`src/rtl/btn_event_pkg.sv`:
```
// Shared event encodings and pending-slot type for the button event arbiter.
package btn_event_pkg;

    typedef enum logic [1:0] {
        EVT_PRESS   = 2'd0,
        EVT_RELEASE = 2'd1,
        EVT_LONG    = 2'd2,
        EVT_RSVD    = 2'd3
    } evt_type_e;

    typedef struct packed {
        logic      valid;
        evt_type_e etype;
    } pend_slot_t;

endpackage

```
`src/rtl/btn_event_detect.sv`:
```
// Per-channel edge detector with a one-deep pending event slot.
// Long-press counter is built only when BTN_LONG_PRESS_EN is defined.
module btn_event_detect
    import btn_event_pkg::*;
#(
    parameter int LONG_PRESS_CYCLES = 50_000_000
) (
    input  logic       clk_fast,
    input  logic       reset,
    input  logic       btn_level,
    input  logic       grant,
    output pend_slot_t slot,
    output logic       overflow_set
);

    logic prev_level;
    logic press_edge;
    logic release_edge;
    logic long_hit;
    logic new_event;

    // Buttons are active-low, so idle level is 1
    assign press_edge   = prev_level & ~btn_level;
    assign release_edge = ~prev_level & btn_level;

    always_ff @(posedge clk_fast) begin
        if (reset) begin
            prev_level <= 1'b1;
        end else begin
            prev_level <= btn_level;
        end
    end

`ifdef BTN_LONG_PRESS_EN
    localparam int CNT_W = $clog2(LONG_PRESS_CYCLES + 1);
    localparam logic [CNT_W-1:0] CNT_MAX     = CNT_W'(LONG_PRESS_CYCLES);
    localparam logic [CNT_W-1:0] LONG_HIT_AT = CNT_W'(LONG_PRESS_CYCLES - 1);

    logic [CNT_W-1:0] hold_cnt;

    always_ff @(posedge clk_fast) begin
        if (reset) begin
            hold_cnt <= '0;
        end else if (press_edge || release_edge) begin
            hold_cnt <= '0;
        end else if (!btn_level && hold_cnt != CNT_MAX) begin
            hold_cnt <= hold_cnt + 1'b1;
        end
    end

    // Fires once, on the increment that reaches the threshold; saturation stops repeats
    assign long_hit = !btn_level && !press_edge && (hold_cnt == LONG_HIT_AT);
`else
    assign long_hit = 1'b0;
`endif

    assign new_event    = press_edge | release_edge | long_hit;
    assign overflow_set = new_event & slot.valid & ~grant;

    // A new event always wins over the grant-clear, so nothing is lost when both coincide
    always_ff @(posedge clk_fast) begin
        if (reset) begin
            slot <= '{valid: 1'b0, etype: EVT_PRESS};
        end else if (press_edge) begin
            slot <= '{valid: 1'b1, etype: EVT_PRESS};
        end else if (release_edge) begin
            slot <= '{valid: 1'b1, etype: EVT_RELEASE};
        end else if (long_hit) begin
            slot <= '{valid: 1'b1, etype: EVT_LONG};
        end else if (grant) begin
            slot.valid <= 1'b0;
        end
    end

endmodule

```
`src/rtl/button_event_arbiter.sv`:
```
// Round-robin arbiter merging per-button events into a first-word-fall-through FIFO.
// Optional long-press events are enabled with the BTN_LONG_PRESS_EN macro.
module button_event_arbiter
    import btn_event_pkg::*;
#(
    parameter int NUM_BTNS          = 4,
    parameter int FIFO_DEPTH        = 4,
    parameter int LONG_PRESS_CYCLES = 50_000_000
) (
    input  logic                          clk_fast,
    input  logic                          reset,
    input  logic [NUM_BTNS-1:0]           btn_debounced_in,
    output logic                          evt_valid,
    input  logic                          evt_ready,
    output logic [$clog2(NUM_BTNS)-1:0]   evt_btn_id,
    output logic [1:0]                    evt_type,
    output logic                          evt_overflow,
    output logic [$clog2(FIFO_DEPTH):0]   evt_count
);

    localparam int ID_W  = $clog2(NUM_BTNS);
    localparam int PTR_W = $clog2(FIFO_DEPTH);
    localparam int CNT_W = PTR_W + 1;

    typedef struct packed {
        logic [ID_W-1:0] id;
        evt_type_e       etype;
    } fifo_entry_t;

    pend_slot_t           slots [NUM_BTNS];
    logic [NUM_BTNS-1:0]  pend_valid;
    logic [NUM_BTNS-1:0]  grant;
    logic [NUM_BTNS-1:0]  ovf_set;

    logic [ID_W-1:0]      rr_ptr;
    logic [ID_W-1:0]      arb_idx;
    logic [ID_W:0]        idx_sum;
    logic                 arb_found;
    logic                 push_ok;
    logic                 do_push;
    logic                 pop;

    fifo_entry_t          fifo_mem [FIFO_DEPTH];
    fifo_entry_t          head;
    logic [PTR_W-1:0]     wr_ptr;
    logic [PTR_W-1:0]     rd_ptr;

    for (genvar g = 0; g < NUM_BTNS; g++) begin : g_chan
        btn_event_detect #(
            .LONG_PRESS_CYCLES(LONG_PRESS_CYCLES)
        ) u_detect (
            .clk_fast    (clk_fast),
            .reset       (reset),
            .btn_level   (btn_debounced_in[g]),
            .grant       (grant[g]),
            .slot        (slots[g]),
            .overflow_set(ovf_set[g])
        );
        assign pend_valid[g] = slots[g].valid;
    end

    // Search from rr_ptr upward with wrap; NUM_BTNS need not be a power of two
    always_comb begin
        arb_found = 1'b0;
        arb_idx   = '0;
        idx_sum   = '0;
        for (int i = 0; i < NUM_BTNS; i++) begin
            idx_sum = {1'b0, rr_ptr} + (ID_W+1)'(i);
            if (idx_sum >= (ID_W+1)'(NUM_BTNS)) begin
                idx_sum = idx_sum - (ID_W+1)'(NUM_BTNS);
            end
            if (!arb_found && pend_valid[idx_sum[ID_W-1:0]]) begin
                arb_found = 1'b1;
                arb_idx   = idx_sum[ID_W-1:0];
            end
        end
    end

    assign evt_valid = (evt_count != '0);
    assign pop       = evt_valid & evt_ready;
    assign push_ok   = (evt_count < CNT_W'(FIFO_DEPTH)) | pop;
    assign do_push   = arb_found & push_ok;

    always_comb begin
        grant = '0;
        if (do_push) begin
            grant[arb_idx] = 1'b1;
        end
    end

    always_ff @(posedge clk_fast) begin
        if (reset) begin
            rr_ptr <= '0;
        end else if (do_push) begin
            if (arb_idx == ID_W'(NUM_BTNS - 1)) begin
                rr_ptr <= '0;
            end else begin
                rr_ptr <= arb_idx + 1'b1;
            end
        end
    end

    // Storage needs no reset; occupancy and pointers define what is valid
    always_ff @(posedge clk_fast) begin
        if (do_push) begin
            fifo_mem[wr_ptr] <= '{id: arb_idx, etype: slots[arb_idx].etype};
        end
    end

    always_ff @(posedge clk_fast) begin
        if (reset) begin
            wr_ptr    <= '0;
            rd_ptr    <= '0;
            evt_count <= '0;
        end else begin
            if (do_push) begin
                wr_ptr <= wr_ptr + 1'b1;
            end
            if (pop) begin
                rd_ptr <= rd_ptr + 1'b1;
            end
            case ({do_push, pop})
                2'b10:   evt_count <= evt_count + 1'b1;
                2'b01:   evt_count <= evt_count - 1'b1;
                default: evt_count <= evt_count;
            endcase
        end
    end

    always_ff @(posedge clk_fast) begin
        if (reset) begin
            evt_overflow <= 1'b0;
        end else if (|ovf_set) begin
            evt_overflow <= 1'b1;
        end
    end

    assign head       = fifo_mem[rd_ptr];
    assign evt_btn_id = head.id;
    assign evt_type   = head.etype;

endmodule

```
`config.mk`:
```
export PLATFORM = ihp-sg13g2
export DESIGN_NAME = button_event_arbiter
export DESIGN_NICKNAME = d
export VERILOG_FILES = /design/src/rtl/btn_event_pkg.sv /design/src/rtl/btn_event_detect.sv /design/src/rtl/button_event_arbiter.sv
export SDC_FILE = /design/constraint.sdc
export NUM_CORES = 1
export LEC_CHECK = 0
export ABC_AREA = 1
export BUFFER_PORTS_ARGS = -buffer_cell sg13g2_buf_2
export CAP_MARGIN = 0
export CORE_UTILIZATION = 54
export CTS_CLUSTER_DIAMETER = 200
export CTS_CLUSTER_SIZE = 8
export DETAILED_ROUTE_END_ITERATION = 8
export GPL_ROUTABILITY_DRIVEN = 0
export HOLD_SLACK_MARGIN = 0.15
export PLACE_DENSITY_LB_ADDON = 0.25
export SLEW_MARGIN = 20
export SYNTH_ARGS = -nofsm -noshare
export SYNTH_HDL_FRONTEND = slang
export SYNTH_HIERARCHICAL = 1
export SYNTH_SLANG_ARGS = --single-unit
```
`constraint.sdc`:
```
create_clock -name clk_fast -period 1.9 [get_ports clk_fast]
set_clock_uncertainty 0.15 [all_clocks]
set_input_delay 0.19 -clock clk_fast [delete_from_list [all_inputs] [get_ports clk_fast]]
set_output_delay 0.19 -clock clk_fast [all_outputs]
set_load 0.05 [all_outputs]
```
==> results.md, run 1 <==
- Gr usage total: between 6 and 7%
- Share of the synthesized area in the top cell type: about 47%
- 1st-iter DRT viols: 84
- Share of layout cells above drive strength 1: about an eighth
- # DRC: 0
- Crit share post-route: 87.36%
- Critical path class: flip-flop to flip-flop
- Mapped Cells: ~300
- Sequential fraction of the synthesis area: around 47%
- Seq cells post-synth: 40
- Peak fanout along the critical path: 8
- Clk Latency, worst-skew pair: between 0.2 and 0.25 ns
- Tap Count: 0
- Area leader, netlist: dfrbpq_1
- RSZ-0062 raised after global routing: false
- Largest cells by area after synthesis: dfrbpq_1 47%, nand2_1 9.3%, nor2_1 7.7%
- Die X: ~120 um
- Num CTS Buffers: 9
- Post-synth design cell area: between 0.004 and 0.005 mm2
- Max-slew violations: 0
- WP data arrival: ~1.6 ns
- Clk sinks: 40
- Psw: ~0.0012 W
- DRT Pass-1 Iters: 4
- Via/cell ratio: 5.223
- Vias: roughly 1900
- R2r worst-path depth: 14
- Final Hold Fails: 0
- Slew headroom: 91.48%
- Peak supply drop: 0.007893 V
- Die height: ~120 um
- Syn-to-layout area delta: 14.19%
- Starting Density: 57.22%
- Combinational Power Share: slightly above 40%
- Commonest non-fill, non-tap cells in the layout: 53 x nand2_1, 44 x nor2_1, 40 x tiehi
- TritonCTS clock tree: done
- Hold path start: g_chan[3].u_detect/slot[0]
- Reg2reg start: rr_ptr[0]
- CP Launch Type: flip-flop
- N_diodes: 0
- Post-route ant nets: 0
- Setup Fix Bufs, Post-CTS: 0
- Clk pwr share: between 10% and 20%
- Dpl hpwl: ~4900 um
- Pwr Density: 703.5 mW/mm2
- Reg2reg end: fifo_mem[1][0]
- Distinct cells, synth: 24
- Hold_ws: 0.1484 ns
- Port Buffers: 15
- Setup TNS: 0 ns
- Vias in the first global route: roughly 2000
- Max-fanout violation count: 0
- Reg clk slew, reported paths: ~0.040 ns
- Initial antenna violation count: 0
- Gr ovfl total: 0
- Max cap viols: 0
- Tmin final: between 1.5 and 2 ns
- # setup viols final: 0
- Clock Tree Buf Depth: 2
- Power share of the sequential group: 48.7%
- Clock H-tree levels: 3
- Synth Warn #: 7
- Drt wl/cell: 17.29 um
- Pint: between 0.002 and 0.0025 W
- Hold Path Class: flip-flop to flip-flop
- Final wirelength: 6295 um
- Worst Hold Path Cells: 2
- Core ar.: slightly above 0.007 mm2
- Metal3 routed WL: roughly 2800 um
- Worst Path Required: 1.85 ns
- Metal4 routed WL: 67 um
- R2R Setup Slk: 0.24 ns
- First-pass GRT wire length: about 11000 um
- Core Util, Final: 65.33%
- I/O Pins: 16
- Total power: approximately 0.0033 W
- Status: completed
- CP Capture Type: flip-flop
- Commonest non-fill, non-tap cell in the layout: nand2_1
- # rows: 22
- Die area: 0.01506 mm2
- Largest net degree at the start of global routing: 9
- Max Clk Rate: around 600 MHz
- Synthesized area per cell: around 14 um2
- Leak: 177.6 nW
- Sw Share: between 30% and 40%
- Routed length on Metal2: about 3400 um
- Worst-margin pin slew: between 0.2 and 0.25 ns
- Fin nets: ~370
- Clock root buffer: buf_4
- Worst hold endpoint: g_chan[3].u_detect/slot[0]
==> power by group through the flow <==
stage | registers, W | logic [W] | clock network [W]
2_1_floorplan | 0.00164 | 0.00108 | 0
3_3_place_gp | 0.00164 | 0.00129 | 0
3_5_place_dp | 0.00164 | 0.00132 | 0
4_1_cts | 0.00162 | 0.00135 | 0.000366
5_1_grt | 0.00165 | 0.00153 | 0.000402
6_report | 0.00163 | 0.00136 | 0.000352
==> worst max path at each step <==
stage                 start        endpoint  slack [ns]
6_report          rr_ptr[0]  fifo_mem[1][0]        0.24
5_1_grt           rr_ptr[0]  fifo_mem[1][0]        0.05
4_1_cts           rr_ptr[0]  fifo_mem[1][0]        0.14
3_5_place_dp      rr_ptr[0]  fifo_mem[1][0]        0.16
3_3_place_gp      rr_ptr[0]  fifo_mem[1][0]        0.21
2_1_floorplan  evt_count[0]    evt_count[2]        0.37
==> Yosys cell counts <==
library cell,n
nor3_2,3
nand3_1,8
a21oi_1,28
nand4_1,1
buf_8,3
inv_2,1
xor2_1,2
nand2b_1,14
nand2_2,12
xnor2_1,6
nand2_1,53
nor3_1,17
nor2_1,44
a22oi_1,4
nor2b_1,5
tiehi,5
a221oi_1,1
nor2_2,4
buf_1,6
o21ai_1,8
dfrbpq_1,40
tielo,4
nor2b_2,2
inv_1,27
==> layer usage <==
layer,share of wire [%],GRT usage [%]
Metal2,54,15.82
Metal3,45,9.686
Metal4,1.1,0
Metal5,0,0
==> through the flow <==
step / instance area (um2) / setup WS, ns / cells
after CTS: 4743 / 0.1383 / 364
after global placement: 4498 / 0.2099 / 348
after floorplan: 4411 / 0.3735 / 333
final: 4746 / 0.2402 / 364
after detailed placement: 4498 / 0.1568 / 348
after global routing: 4746 / 0.04724 / 364
==> kinds of logic (layout without fill, tap and decap cells) <==
logic type,count (synthesis),after routing,synth area share [%]
other,9,44,1.571
and+or+nand+nor,163,163,32.78
DFF,40,40,47.14
AOI/OAI and AO/OA,41,41,9.250
xor gates and xnor gates,8,8,2.794
buffers and inverters,37,68,6.460
==> worst max-delay path, stage by stage (launching register included) <==
cell	delay [ns]
dfrbpq_2	0.24
buf_1	0.14
nor2_1	0.06
nor2_1	0.12
nor2_1	0.07
nor2_2	0.06
nand2_1	0.07
nand3_1	0.05
nand2_2	0.11
buf_2	0.14
nor2_1	0.08
nand2_1	0.07
nand2_2	0.06
nor3_1	0.05
nor2_1	0.06
==> layout make-up <==
cell class                 instances  area, um2
timing repair buffer              31      317.5
inverter                          28      154.2
sequential                        40       1961
tie                               44      319.3
clock buffer                       9      130.6
fill                             397       2518
multi-input combinational        212       1863
==> state kept, by name (all words and copies together), names as in the netlist, named ones only <==
name	count
evt_overflow	1
g_chan.u_detect/prev_level	4
wr_ptr	2
evt_count	3
rd_ptr	2
rr_ptr	2
g_chan.u_detect/slot	8
fifo_mem	16
==> what timing repair did <==
item	CTS	global route
endpoints found under the setup margin	0	4
hold buffers	7	0
resized for setup	0	2
endpoints found under the hold margin	16	0
Power figures use the tool's default switching activity.
==> run 2: changes to the inputs <==
--- a/config.mk
+++ b/config.mk
@@ -8,6 +8,7 @@
 export ABC_AREA = 1
 export BUFFER_PORTS_ARGS = -buffer_cell sg13g2_buf_2
 export CAP_MARGIN = 0
+export CORE_MARGIN = 20
 export CORE_UTILIZATION = 54
 export CTS_CLUSTER_DIAMETER = 200
 export CTS_CLUSTER_SIZE = 8
==> results.md, run 2 (synthesized netlist as in run 1, its figures left out) <==
- Clk sinks: 40 (unchanged)
- Die X: 127.7 um (+4.1%)
- Peak fanout along the critical path: 7 (-1)
- Dpl hpwl: 5097 um (+3.3%)
- # rows: 22 (unchanged)
- Largest register FFs: 16 (unchanged)
- Hold Path Class: flip-flop to flip-flop
- Fin nets: 373 (unchanged)
- Metal4 Usage GRT: 0% (unchanged)
- Syn-to-layout area delta: 14.14% (about the same)
- WP data arrival: 1.68 ns (+0.07 ns)
- Drt wl/cell: 17.87 um (+3.3%)
- GRT Metal3 Usage: 9.329% (-0.36 points)
- Reg clk slew, reported paths: 0.04 ns (about the same)
- I/O Pins: 16 (unchanged)
- TritonCTS clock tree: done
- Peak supply drop: 0.008778 V (+11%)
- Worst Path Required: 1.85 ns (about the same)
- Clock H-tree levels: 3 (unchanged)
- Crit share post-route: 91.02% (+3.7 points)
- Post-DP Area: 0.004500 mm2 (about the same)
- R2R Setup Slk: 0.17 ns (-0.07 ns)
- Reg2reg start: rr_ptr[0]
- CP Launch Type: flip-flop
- Pwr Density: 702.3 mW/mm2 (-0.17%)
- Worst hold endpoint: fifo_mem[3][3]
- Die area: 0.01632 mm2 (+8.3%)
- Worst-margin pin slew: 0.2160 ns (+0.002285 ns)
- First-pass GRT wire length: 11070 um (+2.1%)
- Max cap viols: 0 (unchanged)
- Max Clk Rate: 578.2 MHz (-4.0%)
- Fin area: 0.004745 mm2 (about the same)
- Final wirelength: 6503 um (+3.3%)
- GR peak layer: Metal2
- Worst Hold Path Cells: 2 (unchanged)
- DRT Pass-1 Iters: 4 (unchanged)
- Core ar.: 0.007265 mm2 (unchanged)
- Clock root buffer: buf_4
- Tmin final: 1.729 ns (+0.06953 ns)
- Tap Count: 0 (unchanged)
- Sequential cell area: 0.001960 mm2 (about the same)
- CP Capture Type: flip-flop
- Status: completed
- Die height: 127.7 um (+4.1%)
- Post-route ant nets: 0 (unchanged)
- # DRC: 0 (unchanged)
- Clock Tree Buf Depth: 2 (unchanged)
- Hold path start: fifo_mem[3][3]
- Max-fanout violation count: 0 (unchanged)
- Initial antenna violation count: 0 (unchanged)
- Commonest non-fill, non-tap cell in the layout: nand2_1
- 1st-iter DRT viols: 103 (+23%)
- Setup Fix Bufs, Post-CTS: 0 (unchanged)
- N_diodes: 0 (unchanged)
- CP top delay family: simple AND/OR/NAND/NOR gates
- Final Hold Fails: 0 (unchanged)
- Setup TNS: 0 ns (unchanged)
- Reg2reg end: fifo_mem[2][0]
- Starting Density: 57.22% (unchanged)
- Multi-input logic area: 0.001863 mm2 (unchanged)
- Grt Metal2 use: 15.61% (-0.21 points)
- Leak: 174.7 nW (-1.6%)
- Via/cell ratio: 5.269 (+0.89%)
- Gr ovfl total: 0 (unchanged)
- Max-slew violations: 0 (unchanged)
- Vias in the first global route: 1951 (-2.4%)
- Gr usage total: 6.040% (-0.14 points)
- # fillers: 408 (+2.8%)
- CP cell instances: buf_2 -> nand2_1 -> nand2_1 -> nand2_1 -> nand2_2 -> nor2_2 -> nor2_1 -> inv_1 -> nand2_2 -> buf_1 -> nor2_1 -> nand2_1 -> nand2_2 -> nor3_1 -> nor2_1
- Clk Latency, worst-skew pair: 0.22 ns (about the same)
- RSZ-0062 raised after global routing: false
- Commonest non-fill, non-tap cells in the layout: 53 x nand2_1, 44 x nor2_1, 40 x dfrbpq_1, 40 x tiehi, 28 x a21oi_1
- Worst path bufs/invs: 3 (+1)
- Port Buffers: 15 (unchanged)
- Critical path class: flip-flop to flip-flop
- Slew headroom: 91.39% (about the same)
- Biggest register: fifo_mem
- # setup viols final: 0 (unchanged)
- Regs by FF count: fifo_mem: 16 flops, g_chan.u_detect/slot: 8 flops, g_chan.u_detect/prev_level: 4 flops
- Num CTS Buffers: 9 (unchanged)
- R2r worst-path depth: 15 (+1)
- Vias: 1918 (+0.89%)
- Post-Layout Cell Count: 364 (unchanged)
- CP max-delay cell: dfrbpq_1
- Share of layout cells above drive strength 1: 12.91% (-0.27 points)
- Largest net degree at the start of global routing: 9 (unchanged)
- Crit-path most repeated cell: nand2_1
- Crit path largest cell delay: 0.27 ns (+0.03 ns)
- Dpl cells: 348 (unchanged)
run 2: cell types whose count changed in the layout (fill, tap and decap cells not counted):
cell and change:
dfrbpq_1 +1, dfrbpq_2 -1
run 2: worst max-delay path by stage:
stage / from / end / cells past startpoint
after floorplan: evt_count[0] / evt_count[2] / 8
after global placement: rr_ptr[0] / fifo_mem[3][2] / 12
after detailed placement: rr_ptr[0] / fifo_mem[2][0] / 15
after CTS: rr_ptr[0] / fifo_mem[2][0] / 14
after global routing: rr_ptr[0] / fifo_mem[2][0] / 15
final: rr_ptr[0] / fifo_mem[2][0] / 15
run 2: area by class of cell:
cell class	instances	area share (%)
flip-flops and latches	40	41.30
repair buffers	31	6.692
tie cells	44	6.730
multi-input cells	212	39.27
clock buffers	9	2.753
inverters	28	3.250
run 2: what timing repair did:
item,CTS,global route
gates resized for setup,0,0
endpoints found under the hold margin,17,0
hold buffers,7,0
run 2: worst register-to-register path: stages, from the launching register on:
cell	delay, ns
dfrbpq_1	0.27
buf_2	0.15
nand2_1	0.06
nand2_1	0.08
nand2_1	0.08
nand2_2	0.07
nor2_2	0.04
nor2_1	0.08
inv_1	0.05
nand2_2	0.07
buf_1	0.15
nor2_1	0.07
nand2_1	0.05
nand2_2	0.07
nor3_1	0.11
nor2_1	0.06
run 2: stage by stage:
stage               utilization [%]  hold slack, ns  worst slack [ns]  power, W
floorplan                         -         0.09272            0.3735  0.002720
global placement              61.94          0.1296            0.2687  0.002937
detailed placement            61.94          0.1366            0.2323  0.002956
CTS                           65.31          0.1501            0.2080  0.003333
global route                  65.31          0.1694          0.009840  0.003559
finish                        65.31          0.1479            0.1706  0.003332
run 2: where the power goes:
part	internal, W	switching [W]
sequential	0.00151	0.000119
clock	0.000173	0.000179
combinational	0.000488	0.000867
run 2: metal layers:
metal   vias up  wire [um]
Metal5        -         17
Metal4        2        239
Metal3       42       2846
Metal2      815       3399
Metal1     1059          -
==> run 3: changes to the inputs <==
--- a/config.mk
+++ b/config.mk
@@ -15,7 +15,7 @@
 export DETAILED_ROUTE_END_ITERATION = 8
 export GPL_ROUTABILITY_DRIVEN = 0
 export HOLD_SLACK_MARGIN = 0.15
-export PLACE_DENSITY_LB_ADDON = 0.25
+export PLACE_DENSITY = 0.74
 export SLEW_MARGIN = 20
 export SYNTH_ARGS = -nofsm -noshare
 export SYNTH_HDL_FRONTEND = slang
==> results.md, run 3 (synthesized netlist as in run 1, its figures left out) <==
- Commonest non-fill, non-tap cells in the layout: 53 x nand2_1, 44 x nor2_1, 40 x dfrbpq_1, 40 x tiehi, 28 x a21oi_1
- Peak supply drop: 0.005239 V (-40%)
- Largest net degree at the start of global routing: 9 (unchanged)
- Drt wl/cell: 17.38 um (-2.7%)
- Tap Count: 0 (unchanged)
- Final wirelength: 6258 um (-3.8%)
- CP Capture Type: flip-flop
- R2r worst-path depth: 11 (-4)
- CP Launch Type: flip-flop
- Max cap viols: 0 (unchanged)
- R2R Setup Slk: 0.20 ns (+0.03 ns)
- Core ar.: 0.007265 mm2 (unchanged)
- Commonest non-fill, non-tap cell in the layout: nand2_1
- Clk sinks: 40 (unchanged)
- Num CTS Buffers: 9 (unchanged)
- Max Clk Rate: 588.3 MHz (+1.7%)
- Vias: 1848 (-3.6%)
- Crit-path most repeated cell: nor2_1
- Leak: 176.0 nW (+0.75%)
- Reg2reg end: fifo_mem[3][0]
- Max-fanout violation count: 0 (unchanged)
- Hold Path Class: flip-flop to flip-flop
- Share of layout cells above drive strength 1: 13.33% (+0.42 points)
- Setup TNS: 0 ns (unchanged)
- Gr usage total: 5.761% (-0.28 points)
- Crit share post-route: 89.46% (-1.6 points)
- Worst Setup EP: fifo_mem[3][0]
- CP max-delay cell: dfrbpq_1
- Fin nets: 369 (-1.1%)
- Largest register FFs: 16 (unchanged)
- WP data arrival: 1.65 ns (-0.03 ns)
- Peak fanout along the critical path: 8 (+1)
- Regs by FF count: fifo_mem: 16 flops, g_chan.u_detect/slot: 8 flops, g_chan.u_detect/prev_level: 4 flops
- Starting Density: 57.22% (unchanged)
- Critical path class: flip-flop to flip-flop
- # setup viols final: 0 (unchanged)
- TritonCTS clock tree: done
- Tmin final: 1.700 ns (-0.02958 ns)
- Gr ovfl total: 0 (unchanged)
- Die X: 127.7 um (unchanged)
- # rows: 22 (unchanged)
- Initial antenna violation count: 0 (unchanged)
- Routed length on Metal2: 3424 um (+0.74%)
- Status: completed
- Reg clk slew, reported paths: 0.05 ns (about the same)
- Clock root buffer: buf_4
- Clock H-tree levels: 3 (unchanged)
- Via/cell ratio: 5.133 (-2.6%)
- Pwr Density: 701.6 mW/mm2 (about the same)
- 1st-iter DRT viols: 65 (-37%)
- First-pass GRT wire length: 10450 um (-5.7%)
- Biggest register: fifo_mem
- CP startpoint: rr_ptr[0]
- Max-slew violations: 0 (unchanged)
- Final Hold Fails: 0 (unchanged)
- Metal3 routed WL: 2709 um (-4.8%)
- DRT Pass-1 Iters: 4 (unchanged)
- Vias in the first global route: 1897 (-2.8%)
- Die area: 0.01632 mm2 (unchanged)
- Clock Tree Buf Depth: 2 (unchanged)
- Dpl hpwl: 4896 um (-3.9%)
- Metal4 routed WL: 125 um (-48%)
- N_diodes: 0 (unchanged)
- Slew headroom: 90.57% (-0.81 points)
- CP cell instances: buf_2 -> xnor2_1 -> nor2_1 -> a21oi_1 -> nand2_1 -> nor2b_2 -> buf_1 -> nand3_1 -> nand2_2 -> nor3_1 -> nor2_1
- Crit path largest cell delay: 0.23 ns (-0.04 ns)
- Post-route ant nets: 0 (unchanged)
- Worst-margin pin slew: 0.2363 ns (+0.02036 ns)
- Port Buffers: 15 (unchanged)
- Reg2reg start: rr_ptr[0]
- Die height: 127.7 um (unchanged)
- I/O Pins: 16 (unchanged)
- Clk Latency, worst-skew pair: 0.23 ns (about the same)
- Hold path start: g_chan[0].u_detect/slot[0]
- Hold_ws: 0.1504 ns (+0.002577 ns)
- # DRC: 0 (unchanged)
- RSZ-0062 raised after global routing: false
- Worst Path Required: 1.85 ns (about the same)
- Syn-to-layout area delta: 13.27%
-- run 3: metrics by stage --
| stage | instance area, um2 | instances | util [%] | total power, W | setup slack, ns |
|---|---|---|---|---|---|
| 3_3_place_gp | 4480 | 345 | 61.66 | 0.002926 | 0.2312 |
| 5_1_grt | 4708 | 360 | 64.81 | 0.003532 | 0.05515 |
| 2_1_floorplan | 4411 | 333 | - | 0.002720 | 0.3735 |
| 3_5_place_dp | 4480 | 345 | 61.66 | 0.002935 | 0.2291 |
| 4_1_cts | 4708 | 360 | 64.81 | 0.003318 | 0.1997 |
| 6_report | 4708 | 360 | 64.81 | 0.003304 | 0.2002 |
-- run 3: report_power, final --
part | internal (W) | switching [W] | total [W]
Clock | 0.000174 | 0.000185 | 0.000359
Combinational | 0.000477 | 0.000850 | 0.00133
Sequential | 0.00151 | 0.000111 | 0.00162
Total | 0.00216 | 0.00115 | 0.00330
-- run 3: per-layer routing --
metal	track usage (%)	vias up	part of all wire (%)
Metal5	0	-	0
Metal4	0.2053	0	2.0
Metal3	8.974	24	43
Metal2	14.58	769	55
Metal1	-	1055	-
-- run 3: how the worst min path moves through the flow --
stage / endpoint / slack (ns) / depth (start not counted)
final: g_chan[0].u_detect/slot[0] / 0.15 / 2
after floorplan: g_chan[0].u_detect/slot[2] / 0.09 / 1
after CTS: fifo_mem[3][3] / 0.15 / 2
after global routing: fifo_mem[0][3] / 0.17 / 2
after detailed placement: fifo_mem[1][3] / 0.14 / 2
after global placement: fifo_mem[1][3] / 0.13 / 2
-- run 3: timing repair --
action,in CTS,in global routing
gates resized for setup,0,0
endpoints found under the hold margin,19,0
hold buffers,6,0
setup buffers,0,0
-- run 3: final cells by class --
| cell class | instances | area, um2 |
|---|---|---|
| Clock buffer | 9 | 130.6 |
| Fill cell | 402 | 2556 |
| Inverter | 28 | 154.2 |
| Multi-Input combinational cell | 212 | 1863 |
| Sequential cell | 40 | 1960 |
| Tie cell | 44 | 319.3 |
| Timing Repair Buffer | 27 | 281.2 |
-- run 3: worst max-delay path, delay by kind of cell (launching register included) --
family	cells	cell delay (ns)
buf+inv	2	0.33
compound gates	1	0.11
xor+xnor	1	0.14
flops	1	0.23
simple gates	7	0.61
